`src/rtl/riscv_run_controller.sv`:
```
// rtl/riscv_run_controller.sv - run/reset sequencer for the single-cycle RISC-V core
//
// Holds the core in reset for RESET_CYCLES after a start request, runs it,
// counts cycles and retired instructions, and stops on ECALL/EBREAK, a pc
// self-loop, or MAX_CYCLES expiry. All outputs come from registers.
//
// Ports:
//   clk           in   rising-edge clock
//   reset         in   asynchronous active-low controller reset
//   start         in   run request, honoured in IDLE and DONE
//   retire        in   core retired an instruction this cycle
//   pc            in   pc of the retiring instruction
//   instr         in   encoding of the retiring instruction
//   exit_code     in   core register a0, sampled at halt
//   core_reset    out  active-high reset to the processor
//   running       out  controller is in RUN
//   done          out  controller is in DONE
//   pass          out  halted with exit code 0
//   timeout       out  stopped by MAX_CYCLES expiry
//   cycle_count   out  RUN cycles elapsed (saturating)
//   instret_count out  retires counted in RUN (saturating)
//   exit_code_q   out  exit code captured at halt, 0 on timeout

module riscv_run_controller #(
  parameter int XLEN          = 32,
  parameter int CNT_W         = 32,
  parameter int RESET_CYCLES  = 2,
  parameter int MAX_CYCLES    = 1000,
  parameter int LOOP_CYCLES   = 4,
  parameter int HALT_ON_ECALL = 1
) (
  input  logic              clk,
  input  logic              reset,
  input  logic              start,
  input  logic              retire,
  input  logic [XLEN-1:0]   pc,
  input  logic [31:0]       instr,
  input  logic [XLEN-1:0]   exit_code,
  output logic              core_reset,
  output logic              running,
  output logic              done,
  output logic              pass,
  output logic              timeout,
  output logic [CNT_W-1:0]  cycle_count,
  output logic [CNT_W-1:0]  instret_count,
  output logic [XLEN-1:0]   exit_code_q
);

  localparam int HOLD_W = (RESET_CYCLES > 1) ? $clog2(RESET_CYCLES) : 1;
  localparam int LOOP_W = $clog2(LOOP_CYCLES + 1);

  localparam logic [31:0]      INSTR_ECALL  = 32'h0000_0073;
  localparam logic [31:0]      INSTR_EBREAK = 32'h0010_0073;
  localparam logic [CNT_W-1:0] CNT_MAX      = {CNT_W{1'b1}};
  localparam logic [CNT_W-1:0] CYC_LAST     = CNT_W'(MAX_CYCLES - 1);
  localparam logic [HOLD_W-1:0] HOLD_LAST   = HOLD_W'(RESET_CYCLES - 1);
  localparam logic [LOOP_W-1:0] LOOP_HALT   = LOOP_W'(LOOP_CYCLES);

  typedef enum logic [1:0] {
    S_IDLE,
    S_RESET_HOLD,
    S_RUN,
    S_DONE
  } state_t;

  state_t             state_q, state_d;
  logic               core_reset_q, core_reset_d;
  logic               pass_q, pass_d;
  logic               timeout_q, timeout_d;
  logic [CNT_W-1:0]   cycle_count_q, cycle_count_d;
  logic [CNT_W-1:0]   instret_count_q, instret_count_d;
  logic [XLEN-1:0]    exit_capture_q, exit_capture_d;
  logic [XLEN-1:0]    last_pc_q, last_pc_d;
  logic [LOOP_W-1:0]  loop_cnt_q, loop_cnt_d;
  logic [HOLD_W-1:0]  hold_q, hold_d;
  logic               is_system;
  logic               halt;
  logic               clear_run;

  always_comb begin
    state_d         = state_q;
    core_reset_d    = core_reset_q;
    pass_d          = pass_q;
    timeout_d       = timeout_q;
    cycle_count_d   = cycle_count_q;
    instret_count_d = instret_count_q;
    exit_capture_d  = exit_capture_q;
    last_pc_d       = last_pc_q;
    loop_cnt_d      = loop_cnt_q;
    hold_d          = hold_q;
    halt            = 1'b0;
    clear_run       = 1'b0;
    is_system       = (HALT_ON_ECALL != 0) &&
                      ((instr == INSTR_ECALL) || (instr == INSTR_EBREAK));

    case (state_q)
      S_IDLE: begin
        core_reset_d = 1'b1;
        if (start) begin
          state_d   = S_RESET_HOLD;
          clear_run = 1'b1;
        end
      end

      S_RESET_HOLD: begin
        // hold_q counts the RESET_HOLD cycles already spent; release on the last one
        if (hold_q == HOLD_LAST) begin
          state_d      = S_RUN;
          core_reset_d = 1'b0;
        end else begin
          hold_d = hold_q + 1'b1;
        end
      end

      S_RUN: begin
        if (cycle_count_q != CNT_MAX) cycle_count_d = cycle_count_q + 1'b1;
        if (retire) begin
          if (instret_count_q != CNT_MAX) instret_count_d = instret_count_q + 1'b1;
          last_pc_d  = pc;
          loop_cnt_d = (pc == last_pc_q) ? loop_cnt_q + 1'b1 : LOOP_W'(1);
        end
        halt = retire && (is_system || (loop_cnt_d == LOOP_HALT));
        // halt takes priority over a timeout landing on the same cycle
        if (halt) begin
          exit_capture_d = exit_code;
          pass_d         = (exit_code == '0);
          timeout_d      = 1'b0;
          state_d        = S_DONE;
          core_reset_d   = 1'b1;
        end else if (cycle_count_q == CYC_LAST) begin
          exit_capture_d = '0;
          timeout_d      = 1'b1;
          state_d        = S_DONE;
          core_reset_d   = 1'b1;
        end
      end

      S_DONE: begin
        core_reset_d = 1'b1;
        if (start) begin
          state_d   = S_RESET_HOLD;
          clear_run = 1'b1;
        end
      end

      default: begin
        state_d      = S_IDLE;
        core_reset_d = 1'b1;
      end
    endcase

    if (clear_run) begin
      cycle_count_d   = '0;
      instret_count_d = '0;
      pass_d          = 1'b0;
      timeout_d       = 1'b0;
      exit_capture_d  = '0;
      loop_cnt_d      = '0;
      hold_d          = '0;
    end
  end

  always_ff @(posedge clk or negedge reset) begin
    if (!reset) begin
      state_q         <= S_IDLE;
      core_reset_q    <= 1'b1;
      pass_q          <= 1'b0;
      timeout_q       <= 1'b0;
      cycle_count_q   <= '0;
      instret_count_q <= '0;
      exit_capture_q  <= '0;
      last_pc_q       <= '0;
      loop_cnt_q      <= '0;
      hold_q          <= '0;
    end else begin
      state_q         <= state_d;
      core_reset_q    <= core_reset_d;
      pass_q          <= pass_d;
      timeout_q       <= timeout_d;
      cycle_count_q   <= cycle_count_d;
      instret_count_q <= instret_count_d;
      exit_capture_q  <= exit_capture_d;
      last_pc_q       <= last_pc_d;
      loop_cnt_q      <= loop_cnt_d;
      hold_q          <= hold_d;
    end
  end

  assign core_reset    = core_reset_q;
  assign running       = (state_q == S_RUN);
  assign done          = (state_q == S_DONE);
  assign pass          = pass_q;
  assign timeout       = timeout_q;
  assign cycle_count   = cycle_count_q;
  assign instret_count = instret_count_q;
  assign exit_code_q   = exit_capture_q;

endmodule
```
`config.mk`:
```
export PLATFORM = asap7
export DESIGN_NAME = riscv_run_controller
export DESIGN_NICKNAME = d
export VERILOG_FILES = /design/src/rtl/riscv_run_controller.sv
export SDC_FILE = /design/constraint.sdc
export NUM_CORES = 1
export LEC_CHECK = 0
export ABC_CLOCK_PERIOD_IN_PS = 902
export BUFFER_PORTS_ARGS = -buffer_cell BUFx2_ASAP7_75t_R
export CAP_MARGIN = 20
export CORE_UTILIZATION = 25
export CORNER = TC
export CTS_CLUSTER_DIAMETER = 40
export DETAILED_ROUTE_END_ITERATION = 10
export PLACE_DENSITY_LB_ADDON = 0.25
export SYNTH_ARGS = -nofsm -noshare
export SYNTH_HDL_FRONTEND = slang
export SYNTH_SLANG_ARGS = --single-unit
export TNS_END_PERCENT = 100
```
`constraint.sdc`:
```
# times in ps, capacitances in fF
create_clock -name clk -period 902 [get_ports clk]
set_input_delay 270.6 -clock clk [delete_from_list [all_inputs] [get_ports clk]]
set_output_delay 270.6 -clock clk [all_outputs]
set_load 3 [all_outputs]
```
Yosys cells after proc, flatten, opt, wreduce, memory -nomap -nowiden
Cells that the tools add are included.
Widths: inputs -> output; s select.
{ "totals": {"inputBits": 100, "output_inout_bits": 101, "reg_bits": 137} }
{ "classes": {"add_sub_neg": 4, "mux": 36, "n_reduce_logical": 20, "eq_ne": 13} }
{ "ops": {"columns": ["cell", "n"], "rows": [
  ["$mux 32", 11],
  ["$add 32x1->32 const B", 2],
  ["$ne 32x32->1 const B", 2],
  ["$eq 32x10->1 const B", 1],
  ["$eq 32x21->1 const B", 1],
  ["$eq 32x32->1", 1],
  ["$eq 32x7->1 const B", 1],
  ["$logic_not 32->1", 1],
  ["$mux 3", 5],
  ["$mux 1", 14],
  ["$reduce_bool 2->1", 6],
  ["$reduce_and 2->1", 5],
  ["$mux 2", 4],
  ["$pmux 2 s3", 1],
  ["$reduce_and 3->1", 2],
  ["$eq 2x2->1 const B", 2],
  ["$add 3x1->3 const B", 1],
  ["$eq 3x3->1 const B", 1],
  ["$ne 3x1->1 const B", 1],
  ["$pmux 1 s3", 1],
  ["$reduce_bool 3->1", 1],
  ["$eq 2x1->1 const B", 1],
  ["$logic_not 2->1", 1],
  ["$logic_or 1x1->1", 2],
  ["other kinds (5)", 5]
]} }

Longest topological paths before layout
Gate-level depths: netlist of run 1.
{ "logic_depth": {"depth_word": 10, "ltp_mapped": 9, "ltp_nobuf": 6} }

Worst setup path after synthesis of run 1
No wires, ideal clock.
{ "synth_path": {"path_type": "input to register", "from": "input port pc[21]", "to": "register exit_capture_q[10] (netlist: exit_code_q[10])", "path_slack_ps": 379.7, "setup_time_ps": 21.9, "cell_stages": 7, "arrival_time_ps": 500.4, "required_time_ps": 880.1, "cell_sequence": "OA22x2 AND5x1 AND5x1 AND2x2 AO32x1 BUFx2 AO32x1"} }
{ "synth_via": {"elab_chain_len": 10, "elab_cells_between_ends": 12, "classes_between": "eq/ne: 2; mux: 6; reduce/logical: 4"} }
{ "synth_lines": {"columns": ["item", "line", "source"], "rows": [
  ["start: declaration", "36", "input logic [XLEN-1:0] pc,"],
  ["$eq 32x32->1 (*)", "120", "loop_cnt_d = (pc == last_pc_q) ? loop_cnt_q + 1'b1 : LOOP_W'(1);"],
  ["$mux 3 (*)", "120", null],
  ["$mux 3 (*)", "117", "if (retire) begin"],
  ["$mux 3 (*)", "96", "case (state_q)"],
  ["$eq 3x3->1 (*)", "122", "halt = retire && (is_system || (loop_cnt_d == LOOP_HALT));"],
  ["$logic_or 1x1->1 (*)", "122", null],
  ["$logic_and 1x1->1 (*)", "122", null],
  ["$mux 32", "124", "if (halt) begin"],
  ["$mux 32", "96", null],
  ["$mux 32", "152", "if (clear_run) begin"],
  ["end signal: assignment", "182", "exit_capture_q <= exit_capture_d;"],
  ["end: declaration", "72", "logic [XLEN-1:0] exit_capture_q, exit_capture_d;"]
]} }
Every way passes the cells marked *; elsewhere a longest branch is shown, timed or not. The select of a mux whose other input is x is not followed.
A chain may end at the register's enable or synchronous reset.

Worst setup path after layout of run 1
{ "layout_path": {"from": "register state_q[1]", "to": "output port running"} }
{ "layout_via": {"elab_chain_len": 1} }
{ "layout_lines": {"columns": ["item", "line", "source"], "rows": [
  ["start: declaration", "66", "state_t state_q, state_d;"],
  ["start signal: assignment", "176", "state_q <= state_d;"],
  ["$eq 2x2->1", "190", "assign running = (state_q == S_RUN);"],
  ["end: declaration", "40", "output logic running,"]
]} }
Every way passes these cells.

==> results.md, run 1 <==
* Status: finished, final reports clean
* Area share of and/or/nand/nor cells after synthesis at 0.220
* WS Path Type: register to output pin
* CP startpoint kind: register
* Max Slew Vio Count at 0
* Largest stage delay on the critical path at 84 ps
* Post-Synthesis Cells at 777
* Number of buffers and inverters on the critical path at 3
* Post-CTS Setup Bufs at 0
* CTS Hold Bufs at 0
* All-Layer GR Usage at 0.0674
* Die height at 23.1 um
* Share of the synthesized area in the top cell type at 0.466
* Max_cap viols at 0
* Dominant synthesized flop cell: DFFASRHQNx1
* Ys async rst share at 1.00
* # diodes at 0
* Port Buffers at 199
* H-Tree Depth at 4
* Worst-path cell chain: INVx1 > NAND2x1 > INVx1 > BUFx2
* Die W at 23.1 um
* Share of cells above drive strength 1 at 0.308
* Worst Path Max Fanout at 8
* Final Cycle Share at 0.629
* DRC viols at 0
* Final Hold Fails at 0
* Vias in the first global route at 8211
* Area contributors post-synth: DFFASRHQNx1, AO21x1, NOR2x1, INVx1, AO32x1
* Fmax at 1.76 GHz
* Grt total ovfl at 0
* Syn. warnings at 1
* VDD IR-drop max at 1130 uV
* Biggest area consumer among synthesized cells: DFFASRHQNx1
* Design Area, Final at 140 um^2
* Reg clk slew, reported paths at 15 ps
* Synthesis-stage register bit count at 137
* Post-Route WL at 2920 um
* Most frequent CP cell: INVx1
* CP max stage cell: DFFASRHQNx1
* Worst skew pair latency at 98 ps
* Ports at 201
* Setup crit end kind: output pin
* Sequential fraction of the synthesis area at 0.466
* Top Family by Delay on Critical Path: flip-flops
* Placer Congestion at 0.564
* Hold Startpoint: instret_count[27]
* Final net count at 1201
* Area growth, synth to finish at 25.2%
* Compound-Gate Fraction of Synth Area at 0.201
* Setup TNS at 0 ps
* Starting Density at 0.255
* Drt initial violations at 177
* Root Driver: BUFx4
* Distinct cell type count after synthesis at 35
* Final setup viols at 0
* Antenna Nets Post-Route at 0
* Max transition margin at 0.227
* Placed instance area at 134 um^2
* XOR/XNOR Fraction of Synth Area at 0.0432
* Mapped Avg Cell Area at 0.143 um^2
* Clock power frac at 0.427
* FP Rows at 77
* Hold Crit Class: register to register
* R2R Path Start: instret_count[0]
* First-pass GRT wire length at 4460 um
* Data arrival, critical path at 297 ps
* CP startpoint: state_q[1]
* Fraction of the mapped netlist area in adder cells at 0
* TritonRoute pass-1 iters at 4
* Comb power frac at 0.212
* Vias per cell at 6.90
* P_leak at 105 nW
* PwrDens at 3160 mW/mm^2
* WL/cell at 2.30 um
* Internal power at 304 uW
* Reg power frac at 0.362
* Largest net degree at the start of global routing at 71
* Die ar. at 534 um^2
* RSZ-0062 raised after global routing: no
* Vias at 8754
* Cell with the most instances after synthesis: DFFASRHQNx1
* P_sw at 137 uW
* Required @ worst endpoint at 631 ps
* Worst-Margin Slew at 248 ps
* Number of CTS-inserted buffers at 17
* Crit path time final at 568 ps
* Worst-case clock buffer depth at 2
* Dpl hpwl at 2160 um
* Clock Sinks at 137
* CTS resizes at 0
* Largest family of logic cells by synthesized area: simple AND/OR/NAND/NOR gates
* Core Region at 438 um^2
* CTS tree: built
* Post-synth top cells: DFFASRHQNx1, INVx1, AO21x1
* Clock Skews at 17.4 ps
* Synth Cell Area at 111 um^2
* Sw frac at 0.311
## sequential cells by signal (all words and copies together) (netlist names)
signal / cells
instret_count: 32
timeout: 1
loop_cnt_q: 3
core_reset: 1
exit_code_q: 32
hold_q: 1
pass: 1
last_pc_q: 32
state_q: 2
cycle_count: 32
## placed cells by master, fill, tap and decap left out, drive strengths merged
master     instances
XOR2              26
AND5              10
TIEHI            137
OA211             14
AO21              71
NOR3               5
AO31               3
NAND2             23
NAND3              1
OR2               18
OAI22              1
OR3               40
AO221              3
AND4              26
AND3              18
AOI22              2
OA21              23
AO32              39
AOI221             3
OR4               32
INV              117
NOR2              58
OA31               3
OAI21             20
XNOR2              4
BUF              233
AND2              15
OR5               12
DFFASRHQN        137
AOI211             3
AOI21             16
OA22               1
## final timing paths
| path | to | slack [ps] | cells after the start |
|---|---|---|---|
| min reg2reg | instret_count[27] | 62 | 1 |
| min in group asynchronous | last_pc_q[3] | 210 | 1 |
| max | running | 334 | 4 |
| max reg2reg | instret_count[30] | 383 | 6 |
| min | instret_count[27] | 62 | 1 |
| max in group asynchronous | core_reset | 529 | 2 |
## routing by layer
metal,wire length (um),GRT usage,share of wire
M3,1350,0.127,0.46
M2,1190,0.149,0.41
M4,292,0.0342,0.10
M6,0,0,0
M5,82,0.0216,0.028
M7,0,0,0
## per-stage QoR
stage | cells | utilization | hold slack, ps | worst slack (ps) | power (mW)
after detailed placement | 1236 | 0.306 | 62.0 | 277 | 0.256
after global placement | 1236 | 0.306 | 62.4 | 273 | 0.256
after floorplan | 913 | - | 59.5 | 380 | 0.225
after CTS | 1268 | 0.319 | 61.7 | 322 | 0.447
final | 1268 | 0.319 | 61.5 | 334 | 0.441
after global routing | 1268 | 0.319 | 63.9 | 310 | 0.460
## power groups by stage
stage               combinational [mW]  sequential, mW  clock (mW)
floorplan                       0.0646           0.160           0
global placement                0.0937           0.162           0
detailed placement              0.0940           0.162           0
CTS                             0.0942           0.159       0.193
global route                    0.0989           0.161       0.200
finish                          0.0933           0.159       0.188
## kinds of logic (layout without fill, tap and decap cells)
| logic type | after synthesis | in the layout |
|---|---|---|
| AND/OR/NAND/NOR | 258 | 258 |
| buffers and inverters | 149 | 350 |
| flip-flops | 137 | 137 |
| AO/OA/AOI/OAI | 202 | 202 |
| XOR/XNOR | 30 | 30 |
| other | 1 | 137 |
## worst reg2reg max path: stages (launching register included)
cell	delay [ps]
DFFASRHQNx1	70
OR3x1	52
OR5x1	87
OR4x1	78
OAI21x1	110
AND2x4	66
OA31x2	32
## cell type report
| type | count | area [um^2] |
|---|---|---|
| Clock inverter | 3 | 0.248 |
| Clock buffer | 29 | 5.13 |
| Inverter | 114 | 4.99 |
| Fill cell | 2112 | 298 |
| Tap cell | 154 | 4.49 |
| Sequential cell | 137 | 51.9 |
| Timing Repair Buffer | 204 | 15.0 |
| Tie cell | 137 | 5.99 |
| Multi-Input combinational cell | 490 | 51.8 |
No activity file was read; power rests on OpenSTA's default activity.
==> inputs of run 2 (changes only) <==
ABC_CLOCK_PERIOD_IN_PS = 550   (was 902)
clock period = 550 ps   (was 902 ps; I/O delays follow)
==> results.md, run 2 (same netlist as run 1, synthesis figures left out) <==
* Status: finished, final reports clean
* Dpl hpwl at 2200 um (+1.8%)
* Max Slew Vio Count at 0 (unchanged)
* CP max stage cell: DFFASRHQNx1
* Data arrival, critical path at 318 ps (+21 ps)
* Hold Crit Class: register to register
* Clock Skews at 6.77 ps (-10.7 ps)
* FF-to-FF End: instret_count[1]
* RSZ-0062 raised after global routing: no
* Die ar. at 534 um^2 (unchanged)
* Post-Route WL at 2910 um (-0.38%)
* Final Hold Fails at 0 (unchanged)
* P_leak at 106 nW (+1.3%)
* Drt initial violations at 251 (+42%)
* CTS resizes at 0 (unchanged)
* Grt total ovfl at 0 (unchanged)
* CTS Hold Bufs at 0 (unchanged)
* # diodes at 0 (unchanged)
* Crit path time final at 483 ps
* Layout Utilization at 0.320 (+0.00157)
* Port Buffers at 199 (unchanged)
* Area growth, synth to finish at 25.8%
* Die height at 23.1 um (unchanged)
* Worst skew pair latency at 91 ps (-7 ps)
* Final setup viols at 0 (unchanged)
* Dpl ws at 83.3 ps (-194 ps)
* Number of fillers in the final layout at 2066 (-2.2%)
* H-Tree Depth at 4 (unchanged)
* Max_cap viols at 0 (unchanged)
* Worst-path cell chain: INVx1 > NAND2x1 > INVx1 > BUFx2
* Root Driver: BUFx4
* WL/cell at 2.28 um (-0.92%)
* Worst-Margin Slew at 196 ps (-51.7 ps)
* Vias in the first global route at 8063 (-1.8%)
* Most common cell after layout, fill and taps aside: BUFx2
* PwrDens at 5120 mW/mm^2 (+62%)
* Setup crit end kind: output pin
* Vias at 8785 (+0.35%)
* WS Path Type: register to output pin
* Die W at 23.1 um (unchanged)
* Starting Density at 0.255 (unchanged)
* All-Layer GR Usage at 0.0666 (-0.000757)
* Core Region at 438 um^2 (unchanged)
* R2R Path Start: instret_count[17]
* Worst-case clock buffer depth at 2 (unchanged)
* Max transition margin at 0.388 (+0.162)
* Placer Congestion at 0.558 (-1.0%)
* CP startpoint kind: register
* Post-CTS Setup Bufs at 0 (unchanged)
* CP startpoint: state_q[1]
* Clock Sinks at 137 (unchanged)
* DRC viols at 0 (unchanged)
* Setup crit end: running
* Largest net degree at the start of global routing at 58 (-18%)
* Antenna Nets Post-Route at 0 (unchanged)
* Reg clk slew, reported paths at 15 ps (about the same)
* M4 Track Usage GR at 0.0384 (+0.00428)
* Most frequent CP cell: INVx1
* GRT M2 Usage at 0.149 (about the same)
* M4 wire length at 319 um (+9.2%)
* Worst Path Max Fanout at 8 (unchanged)
* Vias per cell at 6.89 (-0.20%)
* Final WS setup at 66.6 ps (-268 ps)
* VDD IR-drop max at 2050 uV (+81%)
* Required @ worst endpoint at 385 ps (-246 ps)
* Largest stage delay on the critical path at 84 ps (about the same)
* Busiest grt layer: M2
* First-pass GRT wire length at 4420 um (-0.79%)
* CTS tree: built
* FF-to-FF setup slack at 112 ps (-271 ps)
* FP Rows at 77 (unchanged)
* Final net count at 1208 (+0.58%)
* Fmax at 2.07 GHz
* Final Cycle Share at 0.879
* Cells on worst reg2reg path at 7 (+1)
* DRT M2 WL at 1180 um (-0.67%)
* Routed M3 length at 1340 um (-1.3%)
* Ports at 201 (unchanged)
* Share of cells above drive strength 1 at 0.312 (+0.00432)
* TritonRoute pass-1 iters at 4 (unchanged)
* Most frequent cells in the layout: BUFx2, DFFASRHQNx1, TIEHIx1
* Number of CTS-inserted buffers at 17 (unchanged)
* Setup TNS at 0 ps (unchanged)
* Routing usage on M3 at 0.124 (-0.00367)
## run 2: cell types whose count changed in the layout (fill, tap and decap cells not counted), moves of 3 or more
cell | before | now
BUFx10 | 22 | 18
BUFx3 | 5 | 9
BUFx8 | 1 | 5
BUFx6f | 0 | 3
## run 2: report_power, final
group / switching [mW] / internal, mW
clock network: 0.120 / 0.183
registers: 0.0273 / 0.235
logic: 0.0793 / 0.0737
total: 0.226 / 0.491
## run 2: metrics by stage
| stage | std cells | hold slack (ps) | total power [mW] | area, um^2 |
|---|---|---|---|---|
| global placement | 1243 | 62.7 | 0.421 | 135 |
| finish | 1275 | 59.7 | 0.717 | 140 |
| floorplan | 913 | 59.5 | 0.368 | 117 |
| CTS | 1275 | 59.8 | 0.727 | 140 |
| global route | 1275 | 62.8 | 0.748 | 140 |
| detailed placement | 1243 | 63.4 | 0.421 | 135 |
## run 2: worst min path at each step
| stage | from | slack, ps | to | cells after the start |
|---|---|---|---|---|
| after floorplan | instret_count[27] | 60 | instret_count[27] | 1 |
| after global placement | hold_q | 63 | state_q[1] | 1 |
| after detailed placement | hold_q | 63 | state_q[1] | 1 |
| after CTS | hold_q | 60 | state_q[1] | 1 |
| after global routing | hold_q | 63 | state_q[1] | 1 |
| final | hold_q | 60 | state_q[1] | 1 |
## run 2: worst max-delay path: cells and delay by family, from the launching register on
kind,cells,cell delay [ps]
and+or+nand+nor,1,45
DFF,1,84
buffers and inverters,3,99
## run 2: area by class of cell
type                       instances  area, um^2  share of cell area
timing repair buffer             211        15.8               0.112
clock inverter                     4       0.335             0.00239
clock buffer                      28        4.94              0.0352
sequential                       137        51.9               0.370
multi-input combinational        490        51.8               0.369
tap                              154        4.49              0.0320
tie                              137        5.99              0.0427
inverter                         114        4.99              0.0356
## run 2: layer usage
metal	up-vias	share of wire
M6	0	0
M3	448	0.46
M2	4977	0.41
M5	0	0.024
M4	78	0.11
M7	-	0
M1	3282	-
